**src/rtl/ttl_univ_shift_reg.sv**
```systemverilog
// 74194-class universal shift register emulated in the mclk domain: sampled device clock,
// delayed data/mode inputs, filtered clear. Optional TTL_SHIFT_CLK_DEGLITCH_EN adds a 2-sample clk qualifier.
module ttl_univ_shift_reg #(
    parameter int WIDTH    = 4,
    parameter int DLY      = 2,
    parameter int CLR_FILT = 2
) (
    input  logic             mclk,
    input  logic             rst_n,
    input  logic             clk,
    input  logic             clr_n,
    input  logic [1:0]       s,
    input  logic             sr_in,
    input  logic             sl_in,
    input  logic [WIDTH-1:0] d,
    output logic [WIDTH-1:0] q,
    output logic [WIDTH-1:0] q_n
);

    localparam int BW = WIDTH + 4;
    localparam int CW = $clog2(CLR_FILT + 1);

    logic [BW-1:0]    in_bus;
    logic [BW-1:0]    dly_bus;
    logic [1:0]       s_dly;
    logic             sr_dly;
    logic             sl_dly;
    logic [WIDTH-1:0] d_dly;

    assign in_bus = {s, sr_in, sl_in, d};

    generate
        if (DLY == 0) begin : g_nodly
            assign dly_bus = in_bus;
        end else begin : g_dly
            logic [BW-1:0] pipe_reg [DLY];

            always_ff @(posedge mclk) begin
                if (!rst_n) begin
                    pipe_reg[0] <= '0;
                end else begin
                    pipe_reg[0] <= in_bus;
                end
            end

            for (genvar gi = 1; gi < DLY; gi++) begin : g_stage
                always_ff @(posedge mclk) begin
                    if (!rst_n) begin
                        pipe_reg[gi] <= '0;
                    end else begin
                        pipe_reg[gi] <= pipe_reg[gi-1];
                    end
                end
            end

            assign dly_bus = pipe_reg[DLY-1];
        end
    endgenerate

    assign s_dly  = dly_bus[BW-1 -: 2];
    assign sr_dly = dly_bus[WIDTH+1];
    assign sl_dly = dly_bus[WIDTH];
    assign d_dly  = dly_bus[WIDTH-1:0];

    // Clear filter counts the current sample too, so the clear bites on the CLR_FILT-th low sample.
    logic [CW-1:0] clr_cnt_reg;
    logic [CW-1:0] clr_cnt_next;
    logic          clr_eff;

    always_comb begin
        clr_cnt_next = '0;
        if (!clr_n) begin
            if (clr_cnt_reg >= CW'(CLR_FILT)) begin
                clr_cnt_next = clr_cnt_reg;
            end else begin
                clr_cnt_next = clr_cnt_reg + 1'b1;
            end
        end
    end

    assign clr_eff = (clr_cnt_next >= CW'(CLR_FILT));

    always_ff @(posedge mclk) begin
        if (!rst_n) begin
            clr_cnt_reg <= '0;
        end else begin
            clr_cnt_reg <= clr_cnt_next;
        end
    end

    // History resets high so a clk already high after reset is not seen as a rise.
    logic clk_prev_reg;
    logic clk_rise;

`ifdef TTL_SHIFT_CLK_DEGLITCH_EN
    logic clk_prev2_reg;

    always_ff @(posedge mclk) begin
        if (!rst_n) begin
            clk_prev_reg  <= 1'b1;
            clk_prev2_reg <= 1'b1;
        end else begin
            clk_prev_reg  <= clk;
            clk_prev2_reg <= clk_prev_reg;
        end
    end

    assign clk_rise = clk & clk_prev_reg & ~clk_prev2_reg;
`else
    always_ff @(posedge mclk) begin
        if (!rst_n) begin
            clk_prev_reg <= 1'b1;
        end else begin
            clk_prev_reg <= clk;
        end
    end

    assign clk_rise = clk & ~clk_prev_reg;
`endif

    logic [WIDTH-1:0] q_reg;
    logic [WIDTH-1:0] q_n_reg;
    logic [WIDTH-1:0] q_next;
    logic [WIDTH-1:0] shr_val;
    logic [WIDTH-1:0] shl_val;

    generate
        for (genvar gi = 0; gi < WIDTH; gi++) begin : g_bit
            if (gi == 0) begin : g_lo
                assign shr_val[gi] = sr_dly;
            end else begin : g_lo_n
                assign shr_val[gi] = q_reg[gi-1];
            end
            if (gi == WIDTH - 1) begin : g_hi
                assign shl_val[gi] = sl_dly;
            end else begin : g_hi_n
                assign shl_val[gi] = q_reg[gi+1];
            end
        end
    endgenerate

    always_comb begin
        q_next = q_reg;
        if (clr_eff) begin
            q_next = '0;
        end else if (clk_rise) begin
            case (s_dly)
                2'b01:   q_next = shr_val;
                2'b10:   q_next = shl_val;
                2'b11:   q_next = d_dly;
                default: q_next = q_reg;
            endcase
        end
    end

    always_ff @(posedge mclk) begin
        if (!rst_n) begin
            q_reg   <= '0;
            q_n_reg <= '1;
        end else begin
            q_reg   <= q_next;
            q_n_reg <= ~q_next;
        end
    end

    assign q   = q_reg;
    assign q_n = q_n_reg;

endmodule

```
**config.mk**
```make
export PLATFORM = ihp-sg13g2
export DESIGN_NAME = ttl_univ_shift_reg
export DESIGN_NICKNAME = d
export VERILOG_FILES = /design/src/rtl/ttl_univ_shift_reg.sv
export SDC_FILE = /design/constraint.sdc
export NUM_CORES = 1
export LEC_CHECK = 0
export ABC_AREA = 1
export BUFFER_PORTS_ARGS = -buffer_cell sg13g2_buf_2
export CORE_MARGIN = 17
export CORE_UTILIZATION = 32
export DETAILED_ROUTE_END_ITERATION = 10
export PLACE_DENSITY_LB_ADDON = 0.05
export SLEW_MARGIN = 20
export SYNTH_ARGS = -nofsm -noshare
export SYNTH_HDL_FRONTEND = slang
export SYNTH_SLANG_ARGS = --single-unit
export TNS_END_PERCENT = 50
```
**constraint.sdc**
```tcl
create_clock -name mclk -period 1.4 [get_ports mclk]
set_clock_uncertainty 0.15 [all_clocks]
set_input_delay 0.28 -clock mclk [delete_from_list [all_inputs] [get_ports mclk]]
set_output_delay 0.28 -clock mclk [all_outputs]
set_load 0.02 [all_outputs]
```
==> results.json, run 1 <==
{
  "outcome": "finished clean",
  "die_area_mm2": 0.01290,
  "viasPerCell": 4.364,
  "cts_setup_buffers": 0,
  "critPathMaxStageDelay_ns": 0.24,
  "dr_wl_metal3_um": 1050,
  "path_delay_family": "simple AND/OR/NAND/NOR gates",
  "fin_util_pct": 40.36,
  "rsz0062_at_grt": "false",
  "multiInputGateArea_um2": 499.0,
  "hold_class": "in -> reg",
  "cp_num_buf_inv": 2,
  "relSlewSlack_pct": 92.50,
  "synth_xor_area_share_pct": 0.7162,
  "ctsHtreeMaxLevel": 2,
  "cp.arrival_ns": 0.95,
  "syn_area_mm2": 0.002027,
  "power_density_mw_per_mm2": 572.0,
  "power.leakage_nw": 227.9,
  "dp_hpwl_um": 2030,
  "cts_resized": 0,
  "yosys.area.top_type_share_pct": 65.26,
  "crit_required_ns": 1.32,
  "synth_mux_area_share_pct": 0,
  "insertion_delay_ns": 0.19,
  "place_congestion": 0.4553,
  "largest_reg_flops": 16,
  "first_pass_iters": 3,
  "fp.coreArea_mm2": 0.005988,
  "ys_seq_elements": 27,
  "cts_tree": "done",
  "clockBufferDepth": 2,
  "tap-cell-count": 0,
  "syn_area_per_cell_um2": 17.78,
  "startpoint": "g_dly.pipe_reg[1][6]$_SDFF_PN0_",
  "fp.dieW_um": 113.6,
  "fmax_mhz": 969.1,
  "num_vias": 720,
  "start_kind": "flip-flop",
  "wl_um": 2524,
  "maxCapViolations": 0,
  "synth_compound_area_share_pct": 2.238,
  "antenna_found_initial": 0,
  "cts_sinks": 27,
  "yosysSeqAreaShare_pct": 65.26,
  "crit_path_end_kind": "flip-flop",
  "setup-tns-final_ns": 0,
  "cp_common_cell": "nand2_1",
  "setup_viol": 0,
  "crit_fanout": 6,
  "tightest_slew_ns": 0.1881,
  "grt_pass1_vias": 729,
  "hp-start": "clr_n",
  "route.detailed.drc": 0,
  "initial_core_util_pct": 33.85,
  "fp-row-count": 20,
  "drtAntennaViolNets": 0,
  "cts_buffers": 5,
  "route.metal4.wl_um": 58,
  "drive_above_1_share_pct": 16.36,
  "fill_cells": 398,
  "syn_to_final_growth_pct": 19.25,
  "irDropWorstVdd_mv": 2.525,
  "slew_viol_final": 0,
  "clk_pin_slew_ns": 0.05,
  "grt_pass1_wl_um": 4255,
  "track_usage_pct": 3.107,
  "regArea_mm2": 0.001323,
  "drv_fanout": 0,
  "final_cell_area_mm2": 0.002417,
  "hold_viol_final": 0,
  "synth_comb_area_leader": "simple AND/OR/NAND/NOR gates",
  "path_cells": "buf_1 > inv_1 > nand3_1 > nand3_1 > nand2_1 > nand2_1 > nand2_1",
  "n_antenna_cell": 0,
  "synth.area.top_cells": "dfrbpq_1 65%, nand2_1 12%, nand3_1 7.2%",
  "synth-simple-area-share_pct": 21.67,
  "synth_largest_area_cell": "dfrbpq_1",
  "crit_slowest_cell": "dfrbpq_1",
  "nets": 178,
  "overflow": 0,
  "finalCritPeriodShare_pct": 73.71,
  "wire_per_inst_um": 15.30,
  "cts_hold_buf": 0,
  "syn_inst": 114,
  "drt-metal2-wl_um": 1415,
  "portBuffers": 19,
  "chipHeight_um": 113.6,
  "ys_types": 14,
  "ys_warn_count": 1,
  "drt_iter0_markers": 85,
  "grt_max_degree": 9,
  "root_buffer": "buf_4",
  "critPathKind": "reg -> reg",
  "r2r_start": "g_dly.pipe_reg[1][6]$_SDFF_PN0_",
  "dpl-instance-area_mm2": 0.002339,
  "io_pins": 20,
  "fin_crit_ns": 1.032
}
[synthesized netlist by cell type]
master / instances
nor3_1: 2
nor2_1: 2
a21oi_1: 4
nand3_1: 16
nor2_2: 2
xor2_1: 1
buf_1: 1
tiehi: 1
inv_1: 20
nand2_1: 33
inv_4: 1
buf_8: 3
o21ai_1: 1
dfrbpq_1: 27
[where the power goes]
| part | internal (mW) | switching (mW) |
|---|---|---|
| registers | 1.05 | 0.00605 |
| logic | 0.0175 | 0.0290 |
| clock network | 0.134 | 0.148 |
[final cells by class]
cell class              instances  share of cell area [%]
clock buffers                   5                   3.003
clock inverters                 1                  0.2252
inverters                      21                   4.955
multi-input cells              61                   20.65
flip-flops and latches         27                   54.73
tie cells                      27                   8.108
repair buffers                 23                   8.333
[layout by cell type, fill, tap and decap left out, drive strengths merged]
| master | synthesis | layout |
|---|---|---|
| dfrbpq | 27 | 27 |
| nor2 | 4 | 4 |
| inv | 21 | 22 |
| nor3 | 2 | 2 |
| tiehi | 1 | 27 |
| o21ai | 1 | 1 |
| a21oi | 4 | 4 |
| buf | 4 | 28 |
| nand2 | 33 | 33 |
| nand3 | 16 | 16 |
| xor2 | 1 | 1 |
[metal layers]
layer	track usage, %	vias to the layer above	share of wire [%]
Metal5	0	-	0
Metal1	-	445	-
Metal3	4.809	10	42
Metal2	7.853	265	56
Metal4	0.1489	0	2.3
[kinds of logic (layout without fill, tap and decap cells)]
kind of cell,count (synthesis),after routing
DFF,27,27
AOI/OAI and AO/OA,5,5
and+or+nand+nor,55,55
xor gates and xnor gates,1,1
buffers and inverters,25,50
other,1,27
[per-stage QoR]
stage	setup WS (ns)	hold WS, ns	std cells	power (mW)
2_1_floorplan	0.4873	0.09069	140	1.101
3_3_place_gp	0.3502	0.09398	159	1.111
3_5_place_dp	0.3070	0.09418	159	1.113
4_1_cts	0.3655	0.06227	165	1.404
5_1_grt	0.2412	0.06176	165	1.440
6_report	0.3681	0.06983	165	1.382
[path summary, 6_finish.rpt]
path	cells after the start	slack, ns	end
setup / recovery	7	0.37	q_n[2]$_SDFF_PN1_
hold / removal	2	0.07	clr_cnt_reg[1]$_SDFF_PN0_
setup reg to reg	7	0.37	q_n[2]$_SDFF_PN1_
hold reg to reg	2	0.11	g_dly.pipe_reg[1][1]$_SDFF_PN0_
Power figures use the tool's default switching activity.
==> inputs of run 2 (changes only) <==
Clock period 1.4 ns to 0.93 ns, I/O delays scaled along.
==> run 2 against run 1 <==
  * Worst hold slack worse by 0.053 ns
  * Largest power group unchanged
  * Clock-buffer cell count unchanged
  * Routed wire length up 4.8%
  * Final cell count up 9.1%
  * Combinational power grew 120%
  * Via count increased by 3.9%
  * Sequential share of layout area decreased by 4.8 points
  * Critical path depth decreased by 3
  * Critical endpoint is now q[0]$_SDFF_PN0_
  * Utilization grew 4.0 points
  * Register-to-register slack got worse by 0.35 ns
==> results.json, run 2 (synthesis results as in run 1) <==
{
  "outcome": "finished clean",
  "drv_fanout": 0,
  "layout_common_cells": "31 x nand2_1, 27 x tiehi, 24 x dfrbpq_1",
  "drive_above_1_share_pct": 20.56,
  "internal-power_mw": 1.834,
  "drt_iter0_markers": 19,
  "route.detailed.drc": 0,
  "relSlewSlack_pct": 94.28,
  "largest_reg_flops": 16,
  "cp.arrival_ns": 0.83,
  "crit_required_ns": 0.85,
  "power.leakage_nw": 219.4,
  "drtAntennaViolNets": 0,
  "rsz0062_at_grt": "true",
  "viasPerCell": 4.156,
  "clockBufferDepth": 2,
  "overflow": 0,
  "fp.coreArea_mm2": 0.005988,
  "crit_fanout": 7,
  "fill_cells": 368,
  "first_pass_iters": 4,
  "clk_pin_slew_ns": 0.05,
  "slew_viol_final": 0,
  "finalCritPeriodShare_pct": 98.14,
  "initial_core_util_pct": 33.85,
  "antenna_found_initial": 0,
  "fin_crit_ns": 0.9127,
  "track_usage_pct": 3.172,
  "fp.dieW_um": 113.6,
  "maxCapViolations": 0,
  "dp_hpwl_um": 2018,
  "num_vias": 748,
  "setup_viol": 0,
  "chipHeight_um": 113.6,
  "critPathKind": "reg -> reg",
  "crit_path_end_kind": "flip-flop",
  "start_kind": "flip-flop",
  "syn_to_final_growth_pct": 31.16,
  "p_comb_share_pct": 4.8,
  "hold_viol_final": 0,
  "die_area_mm2": 0.01290,
  "power.switching_mw": 0.2881,
  "wire_per_inst_um": 14.70,
  "clkPwrFrac_pct": 20.3,
  "grt_pass1_vias": 736,
  "portBuffers": 19,
  "cts_tree": "done",
  "p_sw_share_pct": 13.57,
  "n_antenna_cell": 0,
  "layout_commonest_cell": "nand2_1",
  "tap-cell-count": 0,
  "sequentialPowerShare_pct": 74.9,
  "placed_cells": 161,
  "cts_sinks": 27,
  "root_buffer": "buf_4",
  "irDropWorstVdd_mv": 4.229,
  "cts_buffers": 5,
  "place_congestion": 0.4549,
  "tightest_slew_ns": 0.1434,
  "nets": 193,
  "ctsHtreeMaxLevel": 2,
  "power_density_mw_per_mm2": 798.5,
  "grt_pass1_wl_um": 4276,
  "fmax_mhz": 1096,
  "final-instance-count-excl-fill": 180,
  "insertion_delay_ns": 0.19,
  "fin_util_pct": 44.39,
  "hold_class": "in -> reg",
  "grt_max_degree": 9,
  "wl_um": 2646,
  "fp-row-count": 20,
  "io_pins": 20
}
==> run 2: cell types whose count changed in the layout (fill, tap and decap cells not counted), sizes merged <==
cell / before / now
dlygate4sd3: 0 / 9
buf: 28 / 34
==> run 2: layer usage <==
| layer | wire length [um] | global-route usage [%] | share of wire, % | vias to the layer above |
|---|---|---|---|---|
| Metal3 | 1029 | 4.752 | 39 | 16 |
| Metal5 | 0 | 0 | 0 | - |
| Metal2 | 1537 | 8.374 | 58 | 260 |
| Metal4 | 79 | 0 | 3.0 | 0 |
| Metal1 | - | - | - | 472 |
==> run 2: worst max-delay path, stage by stage, from the launching register on <==
cell	delay [ns]
dfrbpq_2	0.23
o21ai_1	0.13
buf_2	0.12
nand2_1	0.08
a21oi_1	0.09
==> run 2: power groups by stage <==
stage	clock network, mW	registers, mW	logic (mW)
CTS	0.458	1.59	0.0967
global placement	0	1.61	0.0728
global route	0.505	1.59	0.116
finish	0.432	1.59	0.102
floorplan	0	1.60	0.0560
detailed placement	0	1.61	0.0741
==> run 2: per-stage QoR <==
stage                     hold WS (ns)  cell area, um^2   TNS, ns  power [mW]  worst slack (ns)
after global routing          0.008661             2658  -0.05874       2.209          -0.01826
after CTS                     0.009618             2600         0       2.142           0.02627
final                          0.01732             2658         0       2.122           0.01729
after detailed placement       0.09397             2371  -0.02135       1.680          -0.01588
after global placement         0.09373             2371  -0.02360       1.679          -0.01153
after floorplan                0.09069             2215         0       1.658           0.09081
==> run 2: worst paths after layout <==
check / start / end / slack (ns) / cells past startpoint
max: g_dly.pipe_reg[1][7]$_SDFF_PN0_ / q[0]$_SDFF_PN0_ / 0.02 / 4
min: clk / clk_prev_reg$_SDFF_PN1_ / 0.02 / 3
max reg2reg: g_dly.pipe_reg[1][7]$_SDFF_PN0_ / q[0]$_SDFF_PN0_ / 0.02 / 4
min reg2reg: g_dly.pipe_reg[0][3]$_SDFF_PN0_ / g_dly.pipe_reg[1][3]$_SDFF_PN0_ / 0.10 / 2
==> run 2: area by class of cell <==
cell class,count,area (um^2),area share (%)
Clock buffer,5,72.58,2.730
Timing Repair Buffer,38,426.4,16.04
Sequential cell,27,1328,49.97
Multi-Input combinational cell,61,506.2,19.04
Tie cell,27,196.0,7.372
Clock inverter,1,5.443,0.2048
Inverter,21,123.4,4.642
==> run 2: repair_timing <==
item | 4_1_cts | 5_1_grt
endpoints found under the setup margin | 4 | 9
setup buffers | 0 | 4
gates resized for setup | 2 | 6
endpoints found under the hold margin | 10 | 0
hold buffers | 9 | 0
pin swaps | 0 | 5
==> inputs of run 3 (changes only) <==
Settings changed: CORE_MARGIN 17 to unset, PLACE_DENSITY_LB_ADDON 0.05 to unset.
==> run 3 against run 2 <==
  * Via count increased by 2.5%
  * Routed wire length grew 0.83%
  * Clock power shrank 2%
  * Critical path depth grew 2
  * Largest power group unchanged
  * Sequential share of layout area is 1.1 points higher
==> results.json, run 3 (synthesis results as in run 1) <==
{
  "crit_required_ns": 0.86,
  "drive_above_1_share_pct": 18.64,
  "r2r_start": "g_dly.pipe_reg[1][7]$_SDFF_PN0_",
  "fp.dieW_um": 114.6,
  "clkPwrFrac_pct": 20.2,
  "cts_sinks": 27,
  "regArea_mm2": 0.001328,
  "crit_path_end_kind": "flip-flop",
  "crit_fanout": 8,
  "antenna_found_initial": 0,
  "layout_commonest_cell": "nand2_1",
  "grt_pass1_wl_um": 4507,
  "clk_pin_slew_ns": 0.05,
  "grt_max_degree": 9,
  "relSlewSlack_pct": 92.25,
  "place_congestion": 0.4752,
  "setup_viol": 0,
  "portBuffers": 19,
  "setup-tns-final_ns": 0,
  "io_pins": 20,
  "cp.arrival_ns": 0.83,
  "first_pass_iters": 4,
  "finalCritPeriodShare_pct": 97.19,
  "p_comb_share_pct": 4.6,
  "tap-cell-count": 0,
  "internal-power_mw": 1.828,
  "dp_hpwl_um": 2018,
  "clockBufferDepth": 2,
  "slew_viol_final": 0,
  "fin_crit_ns": 0.9038,
  "fmax_mhz": 1106,
  "rsz0062_at_grt": "true",
  "start_kind": "flip-flop",
  "cts_tree": "done",
  "power_mw": 2.110,
  "rrSetupSlack_ns": 0.03,
  "cts_buffers": 5,
  "tightest_slew_ns": 0.1943,
  "p_sw_share_pct": 13.34,
  "largest_reg_flops": 16,
  "crit_slowest_cell": "dfrbpq_2",
  "path_cells": "buf_2 > nand3_1 > nand3_1 > nand2_2 > nand2_1 > nand2_1",
  "drt_iter0_markers": 77,
  "overflow": 0,
  "hold_class": "in -> reg",
  "reg2reg_depth": 6,
  "grt_busiest_layer": "Metal2",
  "multiInputGateArea_um2": 508.0,
  "crit_end": "q_n[2]$_SDFF_PN1_",
  "critPathMaxStageDelay_ns": 0.23,
  "metal4_usage_pct": 0.2210,
  "layout_common_cells": "32 x nand2_1, 27 x tiehi, 24 x dfrbpq_1",
  "maxCapViolations": 0,
  "power_density_mw_per_mm2": 811.0,
  "root_buffer": "buf_4",
  "cp_num_buf_inv": 1,
  "irDropWorstVdd_mv": 5.345,
  "r2r-end": "q_n[2]$_SDFF_PN1_",
  "wire_per_inst_um": 15.07,
  "cp.depth": 6,
  "track_usage_pct": 3.264,
  "power.switching_mw": 0.2815,
  "viasPerCell": 4.333,
  "route.detailed.drc": 0,
  "syn_to_final_growth_pct": 28.38,
  "metal2_usage_pct": 8.729,
  "num_vias": 767,
  "drv_fanout": 0,
  "sequentialPowerShare_pct": 75.2,
  "grt_pass1_vias": 810,
  "ctsHtreeMaxLevel": 2,
  "fill_cells": 382,
  "n_antenna_cell": 0,
  "hold_viol_final": 0,
  "insertion_delay_ns": 0.19,
  "wl_um": 2668,
  "die_area_mm2": 0.01313,
  "grt_util_metal3_pct": 4.630,
  "nets": 190,
  "initial_core_util_pct": 33.85,
  "fp.coreArea_mm2": 0.005988,
  "chipHeight_um": 114.6,
  "fp-row-count": 20,
  "drtAntennaViolNets": 0,
  "fin_util_pct": 43.45,
  "startpoint": "g_dly.pipe_reg[1][7]$_SDFF_PN0_",
  "power.leakage_nw": 221.2,
  "outcome": "finished clean",
  "critPathKind": "reg -> reg",
  "path_delay_family": "simple AND/OR/NAND/NOR gates"
}
run 3: changes by cell type in the layout (fill, tap and decap cells not counted):
cell	delta
nand2_1	+1
a21oi_1	-1
a21oi_2	+1
nand2_2	-1
inv_2	-2
inv_1	+2
buf_8	-2
buf_1	-1
run 3: repair_timing:
item / in CTS / in global routing
gates resized for setup: 1 / 4
setup endpoints to repair: 4 / 9
cloned: 0 / 0
setup buffers: 0 / 0
endpoints found under the hold margin: 10 / 0
hold buffers: 9 / 0
pin swaps: 0 / 4
run 3: area by class of cell:
type	count	area share [%]
Multi-Input combinational cell	61	19.53
Clock inverter	1	0.2092
Inverter	21	4.602
Tie cell	27	7.531
Sequential cell	27	51.05
Timing Repair Buffer	35	14.30
Clock buffer	5	2.789
run 3: worst reg2reg max path, delay by kind of cell (launching register included):
kind,cells,stage delay [ns]
buffers and inverters,1,0.10
flip-flops,1,0.23
AND/OR/NAND/NOR,5,0.31
run 3: how the worst min path moves through the flow:
stage,start,to,slack [ns],depth (start not counted)
after floorplan,g_dly.pipe_reg[0][7]$_SDFF_PN0_,g_dly.pipe_reg[1][7]$_SDFF_PN0_,0.09,2
after global placement,g_dly.pipe_reg[0][4]$_SDFF_PN0_,g_dly.pipe_reg[1][4]$_SDFF_PN0_,0.09,2
after detailed placement,g_dly.pipe_reg[0][0]$_SDFF_PN0_,g_dly.pipe_reg[1][0]$_SDFF_PN0_,0.09,2
after CTS,rst_n,g_dly.pipe_reg[1][3]$_SDFF_PN0_,0.02,3
after global routing,rst_n,clr_cnt_reg[0]$_SDFF_PN0_,0.02,3
final,clk,clk_prev_reg$_SDFF_PN1_,0.02,3
run 3: through the flow:
step | hold WS (ns) | setup slack [ns] | cell area [um^2] | cells
5_1_grt | 0.01558 | -0.04443 | 2602 | 177
3_3_place_gp | 0.09435 | 0.01924 | 2362 | 162
4_1_cts | 0.01977 | 0.001256 | 2589 | 177
6_report | 0.02224 | 0.02617 | 2602 | 177
3_5_place_dp | 0.09447 | -0.01580 | 2362 | 162
2_1_floorplan | 0.09069 | 0.09081 | 2215 | 140
run 3: power by group through the flow:
stage / sequential, mW / clock, mW / combinational [mW]
2_1_floorplan: 1.60 / 0 / 0.0560
3_3_place_gp: 1.60 / 0 / 0.0696
3_5_place_dp: 1.61 / 0 / 0.0716
4_1_cts: 1.59 / 0.450 / 0.0946
5_1_grt: 1.59 / 0.497 / 0.111
6_report: 1.59 / 0.425 / 0.0969
run 3: metal layers:
metal   share of wire, %  vias to the layer above  wire length, um
Metal2                59                      282             1571
Metal4               2.9                        0               78
Metal3                38                       15             1018
Metal1                 -                      470                -
Metal5                 0                        -                0
